**src/rtl/keypad_scanner.sv**
```systemverilog
// keypad_scanner: scans a 4x4 active-low matrix keypad, debounces press and
// release, and emits one fixed-width kbEN strobe per physical key press with
// the bit-reversed key index on pressedkey.
module keypad_scanner #(
  parameter int SCAN_DIV        = 1000,
  parameter int DEBOUNCE_CYCLES = 20000,
  parameter int STROBE_LEN      = 4
) (
  input  logic       clk,
  input  logic       reset,
  input  logic [3:0] col_in,
  output logic [3:0] row_out,
  output logic       kbEN,
  output logic [3:0] pressedkey
);

  // One shared counter serves row dwell, both debounce phases and the strobe,
  // so it is sized for the largest of the three limits.
  localparam int MAX_AB = (SCAN_DIV > DEBOUNCE_CYCLES) ? SCAN_DIV : DEBOUNCE_CYCLES;
  localparam int MAX_P  = (MAX_AB > STROBE_LEN) ? MAX_AB : STROBE_LEN;
  localparam int CNT_W  = $clog2(MAX_P + 1);

  localparam logic [CNT_W-1:0] SCAN_LAST   = CNT_W'(SCAN_DIV - 1);
  localparam logic [CNT_W-1:0] DEB_LAST    = CNT_W'(DEBOUNCE_CYCLES - 1);
  localparam logic [CNT_W-1:0] STROBE_LAST = CNT_W'(STROBE_LEN - 1);

  typedef enum logic [2:0] {
    ST_SCAN,
    ST_DEB_PRESS,
    ST_EMIT,
    ST_STROBE,
    ST_HOLD,
    ST_DEB_REL
  } state_t;

  state_t           state_reg, state_next;
  logic [1:0]       row_reg, row_next;
  logic [1:0]       col_reg, col_next;
  logic [CNT_W-1:0] cnt_reg, cnt_next;
  logic [3:0]       key_reg, key_next;
  logic [3:0]       row_out_reg;
  logic             kb_en_reg;

  // Two-stage synchroniser for the asynchronous column inputs.
  logic [3:0] col_meta_reg;
  logic [3:0] col_s;

  // Single-low column decode and key code lookup.
  logic       one_low;
  logic [1:0] low_col;
  logic [3:0] cand_pattern;
  logic [3:0] key_index;
  logic [3:0] key_code;

  // Synchronise col_in; idle (all released) value on reset.
  always_ff @(posedge clk or posedge reset) begin
    if (reset) begin
      col_meta_reg <= 4'b1111;
      col_s        <= 4'b1111;
    end else begin
      col_meta_reg <= col_in;
      col_s        <= col_meta_reg;
    end
  end

  // Accept a row only when exactly one column reads low; multi-key is rejected.
  always_comb begin
    one_low = 1'b1;
    low_col = 2'd0;
    case (col_s)
      4'b1110: low_col = 2'd0;
      4'b1101: low_col = 2'd1;
      4'b1011: low_col = 2'd2;
      4'b0111: low_col = 2'd3;
      default: one_low = 1'b0;
    endcase
  end

  // Column pattern expected while the latched candidate is held down.
  assign cand_pattern = ~(4'b0001 << col_reg);

  // Keypad legend to key index (digits = value, '='=10, AC=11, + - * / = 12..15).
  always_comb begin
    key_index = 4'd0;
    case ({row_reg, col_reg})
      4'b00_00: key_index = 4'd1;
      4'b00_01: key_index = 4'd2;
      4'b00_10: key_index = 4'd3;
      4'b00_11: key_index = 4'd12;
      4'b01_00: key_index = 4'd4;
      4'b01_01: key_index = 4'd5;
      4'b01_10: key_index = 4'd6;
      4'b01_11: key_index = 4'd13;
      4'b10_00: key_index = 4'd7;
      4'b10_01: key_index = 4'd8;
      4'b10_10: key_index = 4'd9;
      4'b10_11: key_index = 4'd14;
      4'b11_00: key_index = 4'd11;
      4'b11_01: key_index = 4'd0;
      4'b11_10: key_index = 4'd10;
      4'b11_11: key_index = 4'd15;
      default:  key_index = 4'd0;
    endcase
  end

  // The consumer expects the index bit-reversed.
  genvar gi;
  generate
    for (gi = 0; gi < 4; gi++) begin : g_bitrev
      assign key_code[gi] = key_index[3-gi];
    end
  endgenerate

  // State, counters, latched candidate, and registered outputs.
  always_ff @(posedge clk or posedge reset) begin
    if (reset) begin
      state_reg   <= ST_SCAN;
      row_reg     <= 2'd0;
      col_reg     <= 2'd0;
      cnt_reg     <= '0;
      key_reg     <= 4'b0000;
      row_out_reg <= 4'b1110;
      kb_en_reg   <= 1'b0;
    end else begin
      state_reg   <= state_next;
      row_reg     <= row_next;
      col_reg     <= col_next;
      cnt_reg     <= cnt_next;
      key_reg     <= key_next;
      row_out_reg <= ~(4'b0001 << row_next);
      kb_en_reg   <= (state_next == ST_STROBE);
    end
  end

  // Next-state logic: scan, debounce press, emit, strobe, hold, debounce release.
  always_comb begin
    state_next = state_reg;
    row_next   = row_reg;
    col_next   = col_reg;
    cnt_next   = cnt_reg;
    key_next   = key_reg;
    case (state_reg)
      ST_SCAN: begin
        if (cnt_reg == SCAN_LAST) begin
          cnt_next = '0;
          if (one_low) begin
            // Row stays driven while the candidate is debounced.
            col_next   = low_col;
            state_next = ST_DEB_PRESS;
          end else begin
            row_next = row_reg + 2'd1;
          end
        end else begin
          cnt_next = cnt_reg + 1'b1;
        end
      end
      ST_DEB_PRESS: begin
        if (col_s != cand_pattern) begin
          // Bounce or change of key: drop the candidate and keep scanning.
          state_next = ST_SCAN;
          row_next   = row_reg + 2'd1;
          cnt_next   = '0;
        end else if (cnt_reg == DEB_LAST) begin
          // Code is loaded here so it is visible a cycle before kbEN rises.
          state_next = ST_EMIT;
          cnt_next   = '0;
          key_next   = key_code;
        end else begin
          cnt_next = cnt_reg + 1'b1;
        end
      end
      ST_EMIT: begin
        state_next = ST_STROBE;
        cnt_next   = '0;
      end
      ST_STROBE: begin
        if (cnt_reg == STROBE_LAST) begin
          state_next = ST_HOLD;
          cnt_next   = '0;
        end else begin
          cnt_next = cnt_reg + 1'b1;
        end
      end
      ST_HOLD: begin
        if (col_s == 4'b1111) begin
          state_next = ST_DEB_REL;
          cnt_next   = '0;
        end
      end
      ST_DEB_REL: begin
        if (col_s != 4'b1111) begin
          // Any low column restarts the release window; no new event.
          cnt_next = '0;
        end else if (cnt_reg == DEB_LAST) begin
          state_next = ST_SCAN;
          row_next   = 2'd0;
          cnt_next   = '0;
        end else begin
          cnt_next = cnt_reg + 1'b1;
        end
      end
      default: begin
        state_next = ST_SCAN;
        row_next   = 2'd0;
        cnt_next   = '0;
      end
    endcase
  end

  assign row_out    = row_out_reg;
  assign kbEN       = kb_en_reg;
  assign pressedkey = key_reg;

endmodule

```
**config.mk**
```make
export PLATFORM = ihp-sg13g2
export DESIGN_NAME = keypad_scanner
export DESIGN_NICKNAME = d
export VERILOG_FILES = /design/src/rtl/keypad_scanner.sv
export SDC_FILE = /design/constraint.sdc
export NUM_CORES = 1
export LEC_CHECK = 0
export BUFFER_PORTS_ARGS = -buffer_cell sg13g2_buf_4
export CORE_ASPECT_RATIO = 1.75
export CORE_UTILIZATION = 31
export DETAILED_ROUTE_END_ITERATION = 8
export GPL_TIMING_DRIVEN = 0
export PLACE_DENSITY = 0.47
export SYNTH_ARGS = -nofsm -noshare
export SYNTH_HDL_FRONTEND = slang
export SYNTH_SLANG_ARGS = --single-unit
```
**constraint.sdc**
```tcl
create_clock -name clk -period 1.85 [get_ports clk]
set_clock_uncertainty 0.2 [all_clocks]
set_input_delay 0.0925 -clock clk [delete_from_list [all_inputs] [get_ports clk]]
set_output_delay 0.0925 -clock clk [all_outputs]
set_load 0.03 [all_outputs]
```
**ihp-sg13g2_excerpts/config.mk**
```make
# Some lines of ihp-sg13g2/config.mk
# The design's config.mk overrides what is set with ?=.
export DONT_USE_CELLS += \
sg13g2_lgcp_1 \
sg13g2_sighold \
sg13g2_slgcp_1 \
sg13g2_dfrbp_2
export CORE_MARGIN ?= 17.5
export PLACE_DENSITY ?= 0.65
export MIN_ROUTING_LAYER    ?= Metal2
export MAX_ROUTING_LAYER    ?= Metal5
```
**ihp-sg13g2_excerpts/tech.lef**
```lef
# Some lines of ihp-sg13g2/lef/sg13g2_tech.lef
LAYER Metal2
  TYPE ROUTING ;
  DIRECTION VERTICAL ;
  PITCH 0.48 ;
  WIDTH 0.20 ;
END Metal2
LAYER Metal3
  TYPE ROUTING ;
  DIRECTION HORIZONTAL ;
  PITCH 0.42 ;
  WIDTH 0.20 ;
END Metal3
LAYER Metal4
  TYPE ROUTING ;
  DIRECTION VERTICAL ;
  PITCH 0.48 ;
  WIDTH 0.20 ;
END Metal4
LAYER Metal5
  TYPE ROUTING ;
  DIRECTION HORIZONTAL ;
  PITCH 0.42 ;
  WIDTH 0.20 ;
END Metal5
# Some lines of ihp-sg13g2/lef/sg13g2_stdcell.lef
SITE CoreSite
  CLASS CORE ;
  SIZE 0.48 BY 3.78 ;
END CoreSite
```
**ihp-sg13g2_excerpts/setRC.tcl**
```tcl
# Some lines of ihp-sg13g2/setRC.tcl
# kohm/um and pF/um, for estimates until the routed wires are extracted.
set_layer_rc -layer Metal2 -resistance 2.53519E-03 -capacitance 1.69121E-04
set_layer_rc -layer Metal3 -resistance 1.54329E-03 -capacitance 1.82832E-04
set_layer_rc -layer Metal4 -resistance 6.31424E-04 -capacitance 1.66454E-04
set_layer_rc -layer Metal5 -resistance 6.84051E-04 -capacitance 8.57431E-05
set_wire_rc -signal -resistance 2.07259E-03 -capacitance 1.73072E-04
set_wire_rc -clock -resistance 2.48603E-03 -capacitance 1.44812E-04
```
**ihp-sg13g2_excerpts/cells.lib**
```liberty
/* Excerpt of the cell library that the flow read, with its values unchanged. Cells: for some kinds
   of gate, the type with the most instances after synthesis of run 1. It also covers part of the
   worst setup path after layout of run 1. Delay tables are given for some arcs of that path, cut to
   the rows and columns near its slews and loads. Where several tables fit an arc's edges, the
   slowest sets its delay; tables that set no delay on this path are left out. Everything else is
   left out. */
/* ihp-sg13g2/lib/sg13g2_stdcell_typ_1p20V_25C.lib */
library (sg13g2_stdcell_typ_1p20V_25C) {
  delay_model : table_lookup;
  capacitive_load_unit (1,pf);
  leakage_power_unit : "1pW";
  time_unit : "1ns";
  voltage_unit : "1V";
  nom_temperature : 25;
  nom_voltage : 1.2;
  operating_conditions (sg13g2_stdcell_typ_1p20V_25C) {
    process : 1;
    temperature : 25;
    voltage : 1.2;
  }
  lu_table_template (TIMING_DELAY_7x7ds1) {
    variable_1 : input_net_transition;
    variable_2 : total_output_net_capacitance;
  }
  cell (sg13g2_and4_1) {
    area : 14.5152;
    pin (X) {
      direction : "output";
      function : "(A*B*C*D)";
      max_capacitance : 0.3;
      timing () {
        related_pin : "D";
        timing_sense : positive_unate;
        timing_type : combinational;
        cell_rise (TIMING_DELAY_7x7ds1) {
          index_1 ("0.174, 0.3294");
          index_2 ("0.001, 0.0234");
          values ( \
            "0.188147, 0.272422", \
            "0.219707, 0.306693" \
          );
        }
      }
    }
    pin (A) {
      direction : "input";
      capacitance : 0.00236977;
    }
    pin (B) {
      direction : "input";
      capacitance : 0.00249579;
    }
    pin (C) {
      direction : "input";
      capacitance : 0.00249119;
    }
    pin (D) {
      direction : "input";
      capacitance : 0.00249915;
    }
  }
  cell (sg13g2_buf_8) {
    area : 23.5872;
    pin (X) {
      direction : "output";
      function : "A";
      max_capacitance : 2.4;
      timing () {
        related_pin : "A";
        timing_sense : positive_unate;
        timing_type : combinational;
        cell_fall (TIMING_DELAY_7x7ds1) {
          index_1 ("0.0186, 0.0966");
          index_2 ("0.001, 0.1872");
          values ( \
            "0.0630408, 0.128584", \
            "0.100198, 0.166951" \
          );
        }
      }
    }
    pin (A) {
      direction : "input";
      capacitance : 0.00856578;
    }
  }
  cell (sg13g2_dfrbpq_1) {
    area : 48.9888;
    cell_leakage_power : 510.516;
    pin (Q) {
      direction : "output";
      function : "IQ";
      max_capacitance : 0.3;
      timing () {
        related_pin : "CLK";
        timing_sense : non_unate;
        timing_type : rising_edge;
        cell_fall (TIMING_DELAY_7x7ds1) {
          index_1 ("0.0186, 0.0966");
          index_2 ("0.001, 0.0234");
          values ( \
            "0.154285, 0.209118", \
            "0.191894, 0.246853" \
          );
        }
      }
    }
    pin (CLK) {
      direction : "input";
      capacitance : 0.00276968;
    }
    pin (D) {
      direction : "input";
      capacitance : 0.00141962;
    }
    pin (RESET_B) {
      direction : "input";
      capacitance : 0.00508666;
    }
    ff (IQ,IQN) {
      clear : "RESET_B'";
      clocked_on : "CLK";
      next_state : "D";
    }
  }
  cell (sg13g2_nand2_1) {
    area : 7.2576;
    cell_leakage_power : 81.2456;
    pin (Y) {
      direction : "output";
      function : "!(A*B)";
      max_capacitance : 0.3;
    }
    pin (A) {
      direction : "input";
      capacitance : 0.00288593;
    }
    pin (B) {
      direction : "input";
      capacitance : 0.00297812;
    }
  }
  cell (sg13g2_nor2_1) {
    area : 7.2576;
    cell_leakage_power : 82.9235;
    pin (Y) {
      direction : "output";
      function : "!(A+B)";
      max_capacitance : 0.3;
    }
    pin (A) {
      direction : "input";
      capacitance : 0.00304068;
    }
    pin (B) {
      direction : "input";
      capacitance : 0.00291906;
    }
  }
  cell (sg13g2_nor4_2) {
    area : 21.7728;
    pin (Y) {
      direction : "output";
      function : "!(A+B+C+D)";
      max_capacitance : 0.6;
      timing () {
        related_pin : "C";
        timing_sense : negative_unate;
        timing_type : combinational;
        cell_rise (TIMING_DELAY_7x7ds1) {
          index_1 ("0.0966, 0.174");
          index_2 ("0.001, 0.0468");
          values ( \
            "0.115165, 0.392629", \
            "0.13108, 0.416917" \
          );
        }
      }
    }
    pin (A) {
      direction : "input";
      capacitance : 0.00575888;
    }
    pin (B) {
      direction : "input";
      capacitance : 0.00571716;
    }
    pin (C) {
      direction : "input";
      capacitance : 0.00567206;
    }
    pin (D) {
      direction : "input";
      capacitance : 0.00553397;
    }
  }
  cell (sg13g2_o21ai_1) {
    area : 9.072;
    cell_leakage_power : 126.64;
    pin (Y) {
      direction : "output";
      function : "!((A1+A2)*B1)";
      max_capacitance : 0.3;
    }
    pin (A1) {
      direction : "input";
      capacitance : 0.00337155;
    }
    pin (A2) {
      direction : "input";
      capacitance : 0.0033406;
    }
    pin (B1) {
      direction : "input";
      capacitance : 0.00320963;
    }
  }
  cell (sg13g2_xnor2_1) {
    area : 14.5152;
    pin (Y) {
      direction : "output";
      function : "!(A^B)";
      max_capacitance : 0.3;
      timing () {
        related_pin : "B";
        timing_sense : positive_unate;
        timing_type : combinational;
        when : "A";
        cell_rise (TIMING_DELAY_7x7ds1) {
          index_1 ("0.0186, 0.0966, 0.174");
          index_2 ("0.001, 0.0234, 0.039");
          values ( \
            "0.0680719, 0.134896, 0.177704", \
            "0.100331, 0.168662, 0.211868", \
            "0.121679, 0.190904, 0.234317" \
          );
        }
      }
    }
    pin (A) {
      direction : "input";
      capacitance : 0.00562179;
    }
    pin (B) {
      direction : "input";
      capacitance : 0.00508831;
    }
  }
}
```
Word-level counts from Yosys, hierarchy flattened:

Memories as Yosys holds them, arrays and structs flattened. A register that Yosys moved wholly into a read port is not among the register bits.
Index checks and enable logic that the tools add are counted.

* bitwise logic cells: 3
* $add $sub $neg: 2
* reduce and logical (&&, ||, !) cells: 5
* shift-type cells: 2
* muxes and demuxes: 24
* equality and inequality tests: 17

Operators with widths (number)
* $mux 15: 6
* $pmux 15 s5: 1
* $mux 3: 8
* $pmux 3 s6: 1
* $eq 4x4->1 const B: 4
* $add 15x1->15 const B: 1
* $eq 15x10->1 const B: 1
* $eq 15x15->1 const B: 1
* $eq 15x2->1 const B: 1
* $mux 2: 5
* $eq 3x2->1 const B: 3
* $not 4->4: 2
* $pmux 2 s4: 1
* $shl 1x2->4 const A: 2
* $eq 3x3->1 const B: 2
* $pmux 2 s3: 1
* $reduce_and 3->1: 2
* $eq 4x3->1 const B: 1
* $ne 4x4->1: 1
* $ne 4x4->1 const B: 1
* $reduce_or 4->1: 1
* $eq 3x1->1 const B: 1
* $logic_not 3->1: 1
* $reduce_or 3->1: 1
* other kinds (4): 4

* input bits: 6
* ROM bits: 64
* output and inout port bits: 9
* register bits after elaboration: 35
* memories: 1
* word-level logic and storage cells: 62

Memories
* (name not given): depth 16, width 4, rd ports 1, clocked after Yosys merged registers in 1, write ports 0, line 85 `case ({row_reg, col_reg})`

Depth between registers and ports, before layout:

Gate-level depths: netlist of run 1.

* depth after elaboration: 8
* mapped depth: 9
* gate-level depth less buffers: 6

Least setup slack after synthesis of run 1:

No wires, ideal clock.

* path type: flip-flop to flip-flop
* from: reg col_s[3]
* to: reg cnt_reg[14]
* data arrival time: 1.169 ns
* library setup time: 0.123 ns
* setup slack: 0.358 ns
* required time: 1.527 ns
* period minus slack after synthesis: 1.492 ns
* cell stages (with the launch flop): 8
* path buffers: 1
* cells stage by stage: dfrbpq_1 > buf_8 > nor4_2 > nor4_2 > nor4_2 > and4_1 > xnor2_1 > nor2_1

* longest elaborated chain between the ends: 3

RTL lines
* start: declaration: line 46 `logic [3:0] col_s;`
* start signal: assignment: line 62 `col_s <= col_meta_reg;`
* $ne 4x4->1 (on tied branches): line 191, 158
* $mux 15 (on tied branches): line 191, 158
* $pmux 15 s5: line 142 `case (state_reg)`
* end signal: assignment: line 128 `cnt_reg <= cnt_next;`
* end: declaration: line 39 `logic [CNT_W-1:0] cnt_reg, cnt_next;`

Parallel ways exist; a longest one is shown, timed or not.
A chain may end at the register's enable or synchronous reset.

Final worst setup path of run 1:

Ends and elaborated chain as after synthesis.

Cells and area after synthesis of run 1, for the excerpt's cell types:

Instances and area
* dfrbpq_1: number 39, total area 1910.6 sq um
* nor2_1: number 29, total area 210.5 sq um
* nand2_1: number 26, total area 188.7 sq um
* o21ai_1: number 22, total area 199.6 sq um
* xnor2_1: number 8, total area 116.1 sq um
* and4_1: number 5, total area 72.6 sq um
* buf_8: number 3, total area 70.8 sq um
* nor4_2: number 3, total area 65.3 sq um
* types not in the excerpt (21): number 124, total area 1204.5 sq um
* all cells: number 259, total area 4038.6 sq um

Worst setup path after layout of run 1, arc by arc:

Extracted parasitics: loads include the wires, and delays are computed at the effective capacitance, not at the whole load.

* path type: flip-flop to flip-flop
* clock arrival at the launching flip-flop: 0.1730 ns

Arcs
* dfrbpq_1: timing arc CLK -> Q, transitions rise -> fall, wire delay to the input 0.0000 ns, slew at the input 0.0288 ns, fanout 1, load 0.0090 pF, cell delay 0.1788 ns, output arrival 0.3518 ns
* buf_8: timing arc A -> X, transitions fall -> fall, wire delay to the input 0.0000 ns, slew at the input 0.0364 ns, fanout 2, load 0.0080 pF, cell delay 0.0740 ns, output arrival 0.4258 ns
* buf_1: timing arc A -> X, transitions fall -> fall, wire delay to the input 0.0000 ns, slew at the input 0.0193 ns, fanout 8, load 0.0428 pF, cell delay 0.1512 ns, output arrival 0.5771 ns
* nor4_2: timing arc C -> Y, transitions fall -> rise, wire delay to the input 0.0006 ns, slew at the input 0.1371 ns, fanout 2, load 0.0140 pF, cell delay 0.2032 ns, output arrival 0.7809 ns
* nor4_2: timing arc D -> Y, transitions rise -> fall, wire delay to the input 0.0003 ns, slew at the input 0.1794 ns, fanout 6, load 0.0340 pF, cell delay 0.1317 ns, output arrival 0.9129 ns
* nor4_2: timing arc B -> Y, transitions fall -> rise, wire delay to the input 0.0005 ns, slew at the input 0.0968 ns, fanout 5, load 0.0293 pF, cell delay 0.3019 ns, output arrival 1.2153 ns
* and4_1: timing arc D -> X, transitions rise -> rise, wire delay to the input 0.0007 ns, slew at the input 0.3051 ns, fanout 1, load 0.0055 pF, cell delay 0.2322 ns, output arrival 1.4482 ns
* xnor2_1: timing arc B -> Y, transitions rise -> rise, wire delay to the input 0.0000 ns, slew at the input 0.0500 ns, fanout 1, load 0.0040 pF, cell delay 0.0901 ns, output arrival 1.5383 ns
* nor2_1: timing arc B -> Y, transitions rise -> fall, wire delay to the input 0.0000 ns, slew at the input 0.0672 ns, fanout 1, load 0.0017 pF, cell delay 0.0372 ns, output arrival 1.5755 ns

* data arrival time: 1.5756 ns
* required time: 1.7035 ns
* setup slack: 0.1280 ns

==> results of run 1 <==
report_power, final:
group	switching (uW)	total [uW]	internal, uW
registers	1.85	1140	1140
clock network	222	581	358
logic	29.0	59.4	30.3
total	253	1780	1520
placed cells by master, fill, tap and decap left out, types with 2 or more instances in the layout:
| master | instances |
|---|---|
| sg13g2_buf_1 | 22 |
| sg13g2_nor4_1 | 7 |
| sg13g2_buf_4 | 15 |
| sg13g2_a22oi_1 | 6 |
| sg13g2_nand4_1 | 5 |
| sg13g2_dfrbpq_1 | 39 |
| sg13g2_buf_2 | 4 |
| sg13g2_and2_1 | 4 |
| sg13g2_nor4_2 | 4 |
| sg13g2_inv_1 | 23 |
| sg13g2_nand2_1 | 25 |
| sg13g2_xnor2_1 | 8 |
| sg13g2_a221oi_1 | 5 |
| sg13g2_or2_1 | 6 |
| sg13g2_dlygate4sd3_1 | 8 |
| sg13g2_xor2_1 | 7 |
| sg13g2_a21oi_1 | 14 |
| sg13g2_nand3b_1 | 2 |
| sg13g2_nor2_1 | 29 |
| sg13g2_and4_1 | 5 |
| sg13g2_mux2_1 | 4 |
| sg13g2_nor3_2 | 5 |
| sg13g2_nand3_1 | 12 |
| sg13g2_nand2b_1 | 6 |
| sg13g2_o21ai_1 | 22 |
| sg13g2_nor3_1 | 5 |
| sg13g2_buf_8 | 13 |
synthesized netlist by cell type (6+ instances only):
library cell,number
sg13g2_dfrbpq_1,39
sg13g2_nor2_1,29
sg13g2_nand2_1,26
sg13g2_inv_1,22
sg13g2_o21ai_1,22
sg13g2_a21oi_1,14
sg13g2_nand3_1,12
sg13g2_buf_1,8
sg13g2_nor3_1,8
sg13g2_nor4_1,8
sg13g2_xnor2_1,8
sg13g2_xor2_1,7
sg13g2_a22oi_1,6
sg13g2_nand2b_1,6
sg13g2_or2_1,6
area by class of cell:
cell class | instances | area (um2)
clock buffer | 9 | 212
multi-input combinational | 186 | 1910
clock inverter | 1 | 5.44
fill | 827 | 7870
buffer | 12 | 140
sequential | 39 | 1910
timing repair buffer | 41 | 499
inverter | 22 | 120
critical path: stages, from the launching register on:
cell	delay (ns)
sg13g2_dfrbpq_1	0.18
sg13g2_buf_8	0.07
sg13g2_buf_1	0.15
sg13g2_nor4_2	0.20
sg13g2_nor4_2	0.13
sg13g2_nor4_2	0.30
sg13g2_and4_1	0.23
sg13g2_xnor2_1	0.09
sg13g2_nor2_1	0.04
logic make-up (layout without fill, tap and decap cells):
kind of cell / Yosys count / in the layout / synth area share (%)
AND/OR/NAND/NOR: 119 / 119 / 27.3
AO/OA/AOI/OAI: 48 / 48 / 11.8
flip-flops: 39 / 39 / 47.3
buffers and inverters: 34 / 85 / 6.38
XOR/XNOR: 15 / 15 / 5.39
multiplexers: 4 / 4 / 1.80
routing by layer:
| layer | wire length (um) | GRT usage, % | vias up | share of wire, % |
|---|---|---|---|---|
| Metal5 | 0 | 0 | - | 0 |
| Metal4 | 370 | 0.347 | 0 | 4.7 |
| Metal3 | 2570 | 6.06 | 58 | 33 |
| Metal2 | 4880 | 15.8 | 863 | 62 |
| Metal1 | - | - | 1030 | - |
worst paths after layout:
check | from | to | depth (start not counted)
setup reg to reg | col_s[3] | cnt_reg[14] | 8
hold reg to reg | pressedkey[1] | pressedkey[1] | 1
hold / removal | pressedkey[1] | pressedkey[1] | 1
setup / recovery | col_s[3] | cnt_reg[14] | 8
min in group asynchronous | reset | cnt_reg[9] | 3
max in group asynchronous | reset | col_meta_reg[0] | 5
repair_timing:
item	in CTS	in global routing
hold buffers	8	0
pin swaps	1	3
endpoints found under the setup margin	5	15
endpoints found under the hold margin	8	0
resized for setup	1	6
setup buffers	1	3
through the flow:
stage	cell area [um2]	hold slack, ns	utilization (%)	setup WS, ns	total power, uW
floorplan	4040	-0.0567	-	0.358	1180
global placement	4240	-0.0158	33.5	-0.00534	1190
detailed placement	4350	-0.0158	34.4	-0.0877	1200
CTS	4710	0.121	37.2	0.0258	1800
global route	4790	0.133	37.8	0.0000261	1830
finish	4790	0.118	37.8	0.128	1780
==> summary.txt, run 1 <==
Setup path
  • Maximum fanout along the worst path: 8
  • Arrival time reported for the critical path endpoint: about 1.6 ns
  • Type of origin of the critical path: flop
  • Type of the setup path with the least slack: reg2reg
  • Data required time at the worst endpoint: ~1.7 ns
  • Register-to-register path setup slack: roughly 0.13 ns
  • Kind of end point of the critical path: flop

Placement
  • Post-detail-place hpwl: 6020 um
  • Placer congestion estimate: between 0.4 and 0.5
  • Placed insts: around 290
  • PortBufs: 14

Timing
  • Total setup violations reported at the end of the flow: 0
  • Slew Viols, Final: 0
  • Actual transition at the worst max-transition pin: between 0.3 and 0.4 ns
  • Hold Vio Cnt, Final: 0
  • Crit share post-route: slightly above 90%
  • Setup_tns: 0 ns
  • Fmax: a little under 600 MHz
  • Tightest slew margin relative to the limit: 86.5%
  • Clock period minus worst slack: ~1.7 ns
  • Setup repair after global routing missed its margin: false
  • Max-fanout violation count: 0

Floorplanning
  • Total core area: roughly 13000 um2
  • Count of inserted tapcells: 0
  • Row count: 39
  • Die Footprint: 22600 um2
  • Chip Height: ~190 um
  • Top-level I/O count: 15
  • DIE WIDTH: 121 um
  • Initial Util: approximately a third

GRT
  • Maximum number of pins on one net before global-route repair: 9
  • Global-route wire length before repair: about 13000 um
  • Number of global-route vias before repair: 1899
  • Overflow left after global routing: 0
  • Antenna violations before repair: 0
  • Global-route usage over all layers: between 5 and 6%

Detailed routing
  • Drt drc: 0
  • Detailed-router iteration count before antenna repair: 4
  • Vias per cell: between 6 and 7
  • Total number of vias: about 2k
  • Remaining number of nets flagged by the antenna check after routing: 0
  • Violation count after the first detailed-route iteration: between 100 and 150
  • Routed len/inst: 25.2 um
  • Final wirelength: around 8000 um

Yosys
  • Count of warnings emitted by yosys: 1
  • Post-Synthesis Cells: 259
  • Area share of the largest cell type after synthesis: between 40% and 50%
  • Cell type with the highest aggregate area in the netlist: sg13g2_dfrbpq_1
  • Post-synth cell types: 29
  • Avg Inst Size Synth: 15.6 um2
  • Sequential area share after synthesis: a little under half
  • Synthesized netlist net count: about 270
  • Most instantiated flip-flop cell in the synthesis netlist: sg13g2_dfrbpq_1
  • Area contributors post-synth: sg13g2_dfrbpq_1, sg13g2_nor2_1, sg13g2_o21ai_1
  • Netlist area before placement: between 4000 and 5000 um2
  • FF+latch count, synth: 39

CTS
  • Maximum clock path buffer count: 2
  • Root Buffer Master: sg13g2_buf_8
  • H-tree lvl count: 3
  • Clock buffers created by TritonCTS: 9
  • Worst-Skew Late Latency: between 0.15 and 0.2 ns
  • Number of sinks handled by clock tree synthesis: 39
  • TritonCTS clock tree: done
  • Clock-pin slew on the worst setup and hold paths: 0.03 ns

Cells and area
  • Share of post-route cells with drive strength above 1: between 10% and 20%
  • NumNets Final: 317
  • Number of flip-flops under the largest register name: 15
  • Ant diodes: 0
  • Area Growth Syn to Fin: 18.7%
  • Layout Cells excl Fill: 310

Job
  • Max-cap viol count: 0

Status
  • Run status: finished clean

Pwr
  • Leakage dissipation: 0.513 uW
  • Power Dens Cells: between 300 and 400 nW/um2
  • Largest vdd supply drop: roughly 5.3 mV

Min path
  • Worst min-delay path category: reg2reg
(Power assumes the default switching activity.)
==> run 2, diff against run 1 <==
Clock period 1.85 ns to 1.7 ns, I/O delays scaled along.
==> summary.txt, run 2 (synthesis gave the netlist of run 1 again) <==
Min path
  • End point of the most critical hold path: pressedkey[1]
  • Number of cells on the worst hold path: 1 (unchanged)
  • Worst min-delay path category: reg2reg
  • Min-Delay Startpoint: pressedkey[1]

Timing
  • Total setup violations reported at the end of the flow: 0 (unchanged)
  • Tightest slew margin relative to the limit: 86.4% (-0.17 points)
  • Setup_tns: 0 ns (unchanged)
  • Worst-case setup margin in the final layout: 0.0882 ns (-0.0398 ns)
  • Max-fanout violation count: 0 (unchanged)
  • Hold Vio Cnt, Final: 0 (unchanged)
  • Clock period minus worst slack: 1.61 ns (-0.110 ns)
  • Crit share post-route: 94.8% (+1.7 points)
  • Setup repair after global routing missed its margin: false
  • Actual transition at the worst max-transition pin: 0.342 ns (+0.00422 ns)
  • Fmax: 620 MHz (+6.8%)
  • Slew Viols, Final: 0 (unchanged)

Cells and area
  • Number of flip-flops under the largest register name: 15 (unchanged)
  • Leading cell type in the layout, fill and taps excluded: sg13g2_dfrbpq_1
  • Share of post-route cells with drive strength above 1: 16.3% (+2.7 points)
  • Combined area of the multi-input logic cells: 1930 um2 (+1.1%)
  • FILL cells: 830 (+0.36%)
  • Finished Cell Area: 4920 um2 (+2.7%)
  • NumNets Final: 327 (+3.2%)
  • Area Growth Syn to Fin: 21.9%
  • Commonest cells after routing, fill and taps aside: sg13g2_dfrbpq_1, sg13g2_nor2_1, sg13g2_buf_1
  • Ant diodes: 0 (unchanged)
  • Sequential cell area: 1910 um2 (unchanged)

Pwr
  • Overall power of the completed layout: 1940 uW (+9.0%)
  • Clock power frac: 32.6% (about the same)
  • Power Dens Cells: 394 nW/um2 (+6.2%)
  • Leakage dissipation: 0.506 uW (-1.5%)
  • Switching share of power: 14.3% (+0.024 points)
  • Flop pwr share: 63.9% (about the same)
  • Largest vdd supply drop: 2.13 mV (-60%)
  • Switching power total: 277 uW (+9.2%)
  • P_int: 1660 uW (+9.0%)
  • Combinational share of power: 3.5% (+0.2 points)

Detailed routing
  • Wire length on Metal3: 2630 um (+2.5%)
  • Remaining number of nets flagged by the antenna check after routing: 0 (unchanged)
  • Metal2 Wirelength: 4960 um (+1.6%)
  • Total number of vias: 2004 (+2.7%)
  • Drt drc: 0 (unchanged)
  • Vias per cell: 6.26 (-0.49%)
  • Final wirelength: 8000 um (+2.3%)
  • Detailed-router iteration count before antenna repair: 4 (unchanged)
  • Routed len/inst: 25.0 um (-0.88%)
  • Violation count after the first detailed-route iteration: 114 (-10%)
  • Metal4 wire length: 409 um (+11%)

Setup path
  • Reg-to-Reg End: col_reg[0]
  • Register-to-register path setup slack: 0.09 ns (-0.04 ns)
  • CP delay by family, top: simple AND/OR/NAND/NOR gates
  • Arrival time reported for the critical path endpoint: 1.44 ns (-0.14 ns)
  • Slowest Stage Delay on Critical Path: 0.26 ns (-0.04 ns)
  • Worst reg2reg startpoint: cnt_reg[5]
  • Critical path, cell by cell: and4_1 -> nand4_1 -> buf_2 -> nor3_2 -> nand2_1 -> a21o_1 -> a221oi_1
  • Worst Path Buf+Inv: 1 (-1)
  • Data required time at the worst endpoint: 1.53 ns (-0.17 ns)
  • Logic depth of the worst setup path including buffers: 7 (-1)
  • Maximum fanout along the worst path: 8 (unchanged)
  • Kind of end point of the critical path: flop
  • Type of the setup path with the least slack: reg2reg
  • Highest-delay cell along the critical path: sg13g2_dfrbpq_1
  • Depth of the worst register-to-register path: 7 (-1)
  • Type of origin of the critical path: flop

Placement
  • Post-detail-place hpwl: 6020 um (unchanged)
  • Cell area after placement: 4350 um2 (unchanged)
  • Placer congestion estimate: 0.440 (unchanged)
  • Pre-CTS worst setup slack: -0.238 ns (-0.150 ns)
  • PortBufs: 14 (unchanged)

CTS
  • Clock buffers created by TritonCTS: 9 (unchanged)
  • Root Buffer Master: sg13g2_buf_8
  • Clock-pin slew on the worst setup and hold paths: 0.03 ns (about the same)
  • TritonCTS clock tree: done
  • Worst-Skew Late Latency: 0.17 ns (about the same)
  • Maximum clock path buffer count: 2 (unchanged)
  • H-tree lvl count: 3 (unchanged)
  • Number of sinks handled by clock tree synthesis: 39 (unchanged)

GRT
  • Overflow left after global routing: 0 (unchanged)
  • Global-route wire length before repair: 12900 um (+0.97%)
  • Number of global-route vias before repair: 1913 (+0.74%)
  • Antenna violations before repair: 0 (unchanged)
  • Global-route usage over all layers: 5.31% (+0.032 points)
  • Maximum number of pins on one net before global-route repair: 9 (unchanged)

Job
  • Max-cap viol count: 0 (unchanged)

Floorplanning
  • Die Footprint: 22600 um2 (unchanged)
  • DIE WIDTH: 121 um (unchanged)
  • Total core area: 12700 um2 (unchanged)
  • Row count: 39 (unchanged)
  • Chip Height: 186 um (unchanged)
  • Initial Util: 31.9% (unchanged)
  • Top-level I/O count: 15 (unchanged)
  • Count of inserted tapcells: 0 (unchanged)

Status
  • Run status: finished clean
-- run 2: layer usage --
| layer | share of wire, % | track usage [%] |
|---|---|---|
| Metal2 | 62 | 15.8 |
| Metal3 | 33 | 6.12 |
| Metal4 | 5.1 | 0.347 |
| Metal5 | 0 | 0 |
-- run 2: worst max path at each step --
| stage | endpoint | startpoint | slack [ns] |
|---|---|---|---|
| floorplan | cnt_reg[14] | col_s[3] | 0.21 |
| global placement | col_reg[0] | cnt_reg[10] | -0.16 |
| detailed placement | cnt_reg[14] | col_s[3] | -0.24 |
| CTS | row_out[3] | col_s[3] | 0.003 |
| global route | row_out[3] | col_s[1] | 0.002 |
| finish | col_reg[0] | cnt_reg[5] | 0.09 |
-- run 2: repair_timing --
item,CTS,global route
endpoints found under the hold margin,8,0
gates resized for setup,7,13
setup buffers,5,9
hold buffers,8,0
endpoints found under the setup margin,23,24
pin swaps,4,8
-- run 2: per-stage QoR --
| step | hold WS, ns | utilization (%) | std cells |
|---|---|---|---|
| after floorplan | -0.0642 | - | 259 |
| after global placement | -0.0158 | 33.5 | 273 |
| after detailed placement | -0.0158 | 34.4 | 288 |
| after CTS | 0.121 | 37.7 | 311 |
| after global routing | 0.133 | 38.9 | 320 |
| final | 0.118 | 38.9 | 320 |
-- run 2: area by class of cell --
cell class / count / area share [%]
sequential: 39 / 38.8
clock buffer: 9 / 4.31
buffer: 12 / 2.95
clock inverter: 1 / 0.111
inverter: 22 / 2.43
multi-input combinational: 186 / 39.2
timing repair buffer: 51 / 12.2
-- run 2: power groups by stage --
stage	Clock [uW]	Sequential [uW]	Combinational [uW]
global placement	0	1250	47.8
global route	688	1240	75.2
CTS	657	1240	66.1
finish	632	1240	68.6
floorplan	0	1250	33.0
detailed placement	0	1250	53.4
==> run 3, diff against run 2 <==
Settings changed: ABC_AREA set to 1.
==> summary.txt, run 3 <==
Status
  • Run status: finished clean

Cells and area
  • NumNets Final: 304 (-7.0%)
  • Area Growth Syn to Fin: 18.6%
  • Leading cell type in the layout, fill and taps excluded: sg13g2_nand2_1
  • Ant diodes: 0 (unchanged)
  • Commonest cells after routing, fill and taps aside: sg13g2_nand2_1, sg13g2_nor2_1, sg13g2_dfrbpq_1
  • Number of flip-flops under the largest register name: 15 (unchanged)
  • FILL cells: 762 (-8.2%)
  • Share of post-route cells with drive strength above 1: 11.4% (-4.8 points)

Timing
  • Clock period minus worst slack: 1.58 ns (-0.0328 ns)
  • Total setup violations reported at the end of the flow: 0 (unchanged)
  • Fmax: 633 MHz (+2.1%)
  • Actual transition at the worst max-transition pin: 0.370 ns (+0.0282 ns)
  • Setup repair after global routing missed its margin: false
  • Crit share post-route: 92.9% (-1.9 points)
  • Slew Viols, Final: 0 (unchanged)
  • Hold Vio Cnt, Final: 0 (unchanged)
  • Tightest slew margin relative to the limit: 85.2% (-1.1 points)
  • Max-fanout violation count: 0 (unchanged)
  • Setup_tns: 0 ns (unchanged)
  • Smallest hold slack: 0.0893 ns (-0.0287 ns)

Detailed routing
  • Vias per cell: 5.57 (-11%)
  • Violation count after the first detailed-route iteration: 79 (-31%)
  • Detailed-router iteration count before antenna repair: 4 (unchanged)
  • Total number of vias: 1655 (-17%)
  • Drt drc: 0 (unchanged)
  • Final wirelength: 6210 um (-22%)
  • Remaining number of nets flagged by the antenna check after routing: 0 (unchanged)
  • Routed len/inst: 20.9 um (-16%)

Yosys
  • Avg Inst Size Synth: 14.3 um2 (-8.4%)
  • Synthesized netlist net count: 259 (-2.3%)
  • Count of warnings emitted by yosys: 1 (unchanged)
  • Area share of the largest cell type after synthesis: 52.9% (+5.6 points)
  • Netlist area before placement: 3610 um2 (-11%)
  • Sequential area share after synthesis: 52.9% (+5.6 points)
  • Area contributors post-synth: sg13g2_dfrbpq_1, sg13g2_nand2_1, sg13g2_nor2_1
  • Most common cell in the netlist: sg13g2_nand2_1
  • List of most frequent post-synthesis cells: sg13g2_nand2_1, sg13g2_nor2_1, sg13g2_dfrbpq_1
  • Cell type with the highest aggregate area in the netlist: sg13g2_dfrbpq_1
  • Post-Synthesis Cells: 253 (-2.3%)
  • FF+latch count, synth: 39 (unchanged)
  • Post-synth cell types: 21 (-28%)
  • Most instantiated flip-flop cell in the synthesis netlist: sg13g2_dfrbpq_1

Placement
  • Placer congestion estimate: 0.459 (+4.2%)
  • Post-detail-place hpwl: 4860 um (-19%)
  • PortBufs: 14 (unchanged)

CTS
  • Root Buffer Master: sg13g2_buf_8
  • Clock-pin slew on the worst setup and hold paths: 0.03 ns (about the same)
  • Worst-Skew Late Latency: 0.17 ns (about the same)
  • Number of sinks handled by clock tree synthesis: 39 (unchanged)
  • TritonCTS clock tree: done
  • H-tree lvl count: 3 (unchanged)
  • Clock buffers created by TritonCTS: 9 (unchanged)
  • Maximum clock path buffer count: 2 (unchanged)

Floorplanning
  • DIE WIDTH: 117 um (-3.9%)
  • Count of inserted tapcells: 0 (unchanged)
  • Total core area: 11300 um2 (-10%)
  • Row count: 37 (-5.1%)
  • Initial Util: 31.8% (-0.046 points)
  • Top-level I/O count: 15 (unchanged)
  • Chip Height: 178 um (-4.4%)
  • Die Footprint: 20700 um2 (-8.1%)

GRT
  • Antenna violations before repair: 0 (unchanged)
  • Overflow left after global routing: 0 (unchanged)
  • Global-route usage over all layers: 4.81% (-0.50 points)
  • Global-route wire length before repair: 10600 um (-18%)
  • Number of global-route vias before repair: 1702 (-11%)
  • Maximum number of pins on one net before global-route repair: 9 (unchanged)

Setup path
  • Kind of end point of the critical path: flop
  • Type of origin of the critical path: flop
  • Highest-delay cell along the critical path: sg13g2_dfrbpq_1
  • Data required time at the worst endpoint: 1.54 ns (about the same)
  • Critical path, cell by cell: nor2_1 -> nand2_1 -> nand2_2 -> nand2_2 -> nor2b_2 -> nand3_1 -> nor2_2 -> nor2_1 -> nor3_1
  • CP delay by family, top: simple AND/OR/NAND/NOR gates
  • Slowest Stage Delay on Critical Path: 0.20 ns (-0.06 ns)
  • Type of the setup path with the least slack: reg2reg
  • Arrival time reported for the critical path endpoint: 1.42 ns (-0.02 ns)
  • Worst Path Buf+Inv: 0 (-1)
  • Maximum fanout along the worst path: 6 (-2)

Min path
  • Worst min-delay path category: reg2reg

Job
  • Max-cap viol count: 0 (unchanged)

Pwr
  • Leakage dissipation: 0.453 uW (-10%)
  • Power Dens Cells: 446 nW/um2 (+13%)
  • Overall power of the completed layout: 1910 uW (-1.4%)
  • Largest vdd supply drop: 4.23 mV (+98%)
-- run 3: worst reg2reg max path: cells and delay by family (launching register included) --
family	cells	stage delay, ns
AND/OR/NAND/NOR	9	1.05
flip-flops	1	0.20
-- run 3: worst paths after layout --
check                               from              end  slack [ns]  cells past startpoint
max                             col_s[2]      cnt_reg[14]        0.12                      9
min                        pressedkey[0]    pressedkey[0]        0.09                      2
max reg2reg                     col_s[2]      cnt_reg[14]        0.12                      9
min reg2reg                pressedkey[0]    pressedkey[0]        0.09                      2
max in group asynchronous          reset  col_meta_reg[1]        0.41                      5
min in group asynchronous          reset       row_reg[1]        0.34                      3
-- run 3: cell type report --
cell class	count	area [um2]	area share [%]
Buffer	1	7.26	0.169
Clock buffer	9	212	4.95
Clock inverter	1	5.44	0.127
Inverter	36	198	4.61
Multi-Input combinational cell	177	1510	35.3
Sequential cell	39	1910	44.6
Timing Repair Buffer	34	439	10.2
-- run 3: layer usage --
layer / vias up / routed length, um / global-route usage, %
Metal1: 927 / - / -
Metal2: 713 / 3880 / 14.6
Metal3: 15 / 2210 / 5.94
Metal4: 0 / 124 / 0
Metal5: - / 0 / 0
-- run 3: through the flow --
step | utilization [%] | instance area [um2] | std cells | setup WS (ns)
4_1_cts | 37.3 | 4230 | 293 | 0.0641
5_1_grt | 37.8 | 4290 | 297 | 0.00207
3_3_place_gp | 33.6 | 3820 | 267 | 0.122
2_1_floorplan | - | 3610 | 253 | 0.374
3_5_place_dp | 34.1 | 3870 | 274 | 0.0779
6_report | 37.8 | 4290 | 297 | 0.121
-- run 3: where the power goes --
| part | internal, uW | switching [uW] |
|---|---|---|
| sequential | 1240 | 3.95 |
| clock | 389 | 235 |
| combinational | 24.9 | 21.8 |
| total | 1650 | 261 |
-- run 3: timing repair --
action | 4_1_cts | 5_1_grt
endpoints found under the hold margin | 9 | 0
hold buffers | 9 | 0
resized for setup | 0 | 5
setup endpoints to repair | 0 | 14
setup buffers | 0 | 4
-- run 3: kinds of logic (layout without fill, tap and decap cells) --
| logic type | Yosys count | in the layout | share of synthesized area (%) |
|---|---|---|---|
| XOR/XNOR | 5 | 5 | 2.01 |
| AND/OR/NAND/NOR | 144 | 144 | 32.0 |
| buffers and inverters | 37 | 81 | 5.63 |
| AO/OA/AOI/OAI | 28 | 28 | 7.48 |
| flip-flops | 39 | 39 | 52.9 |
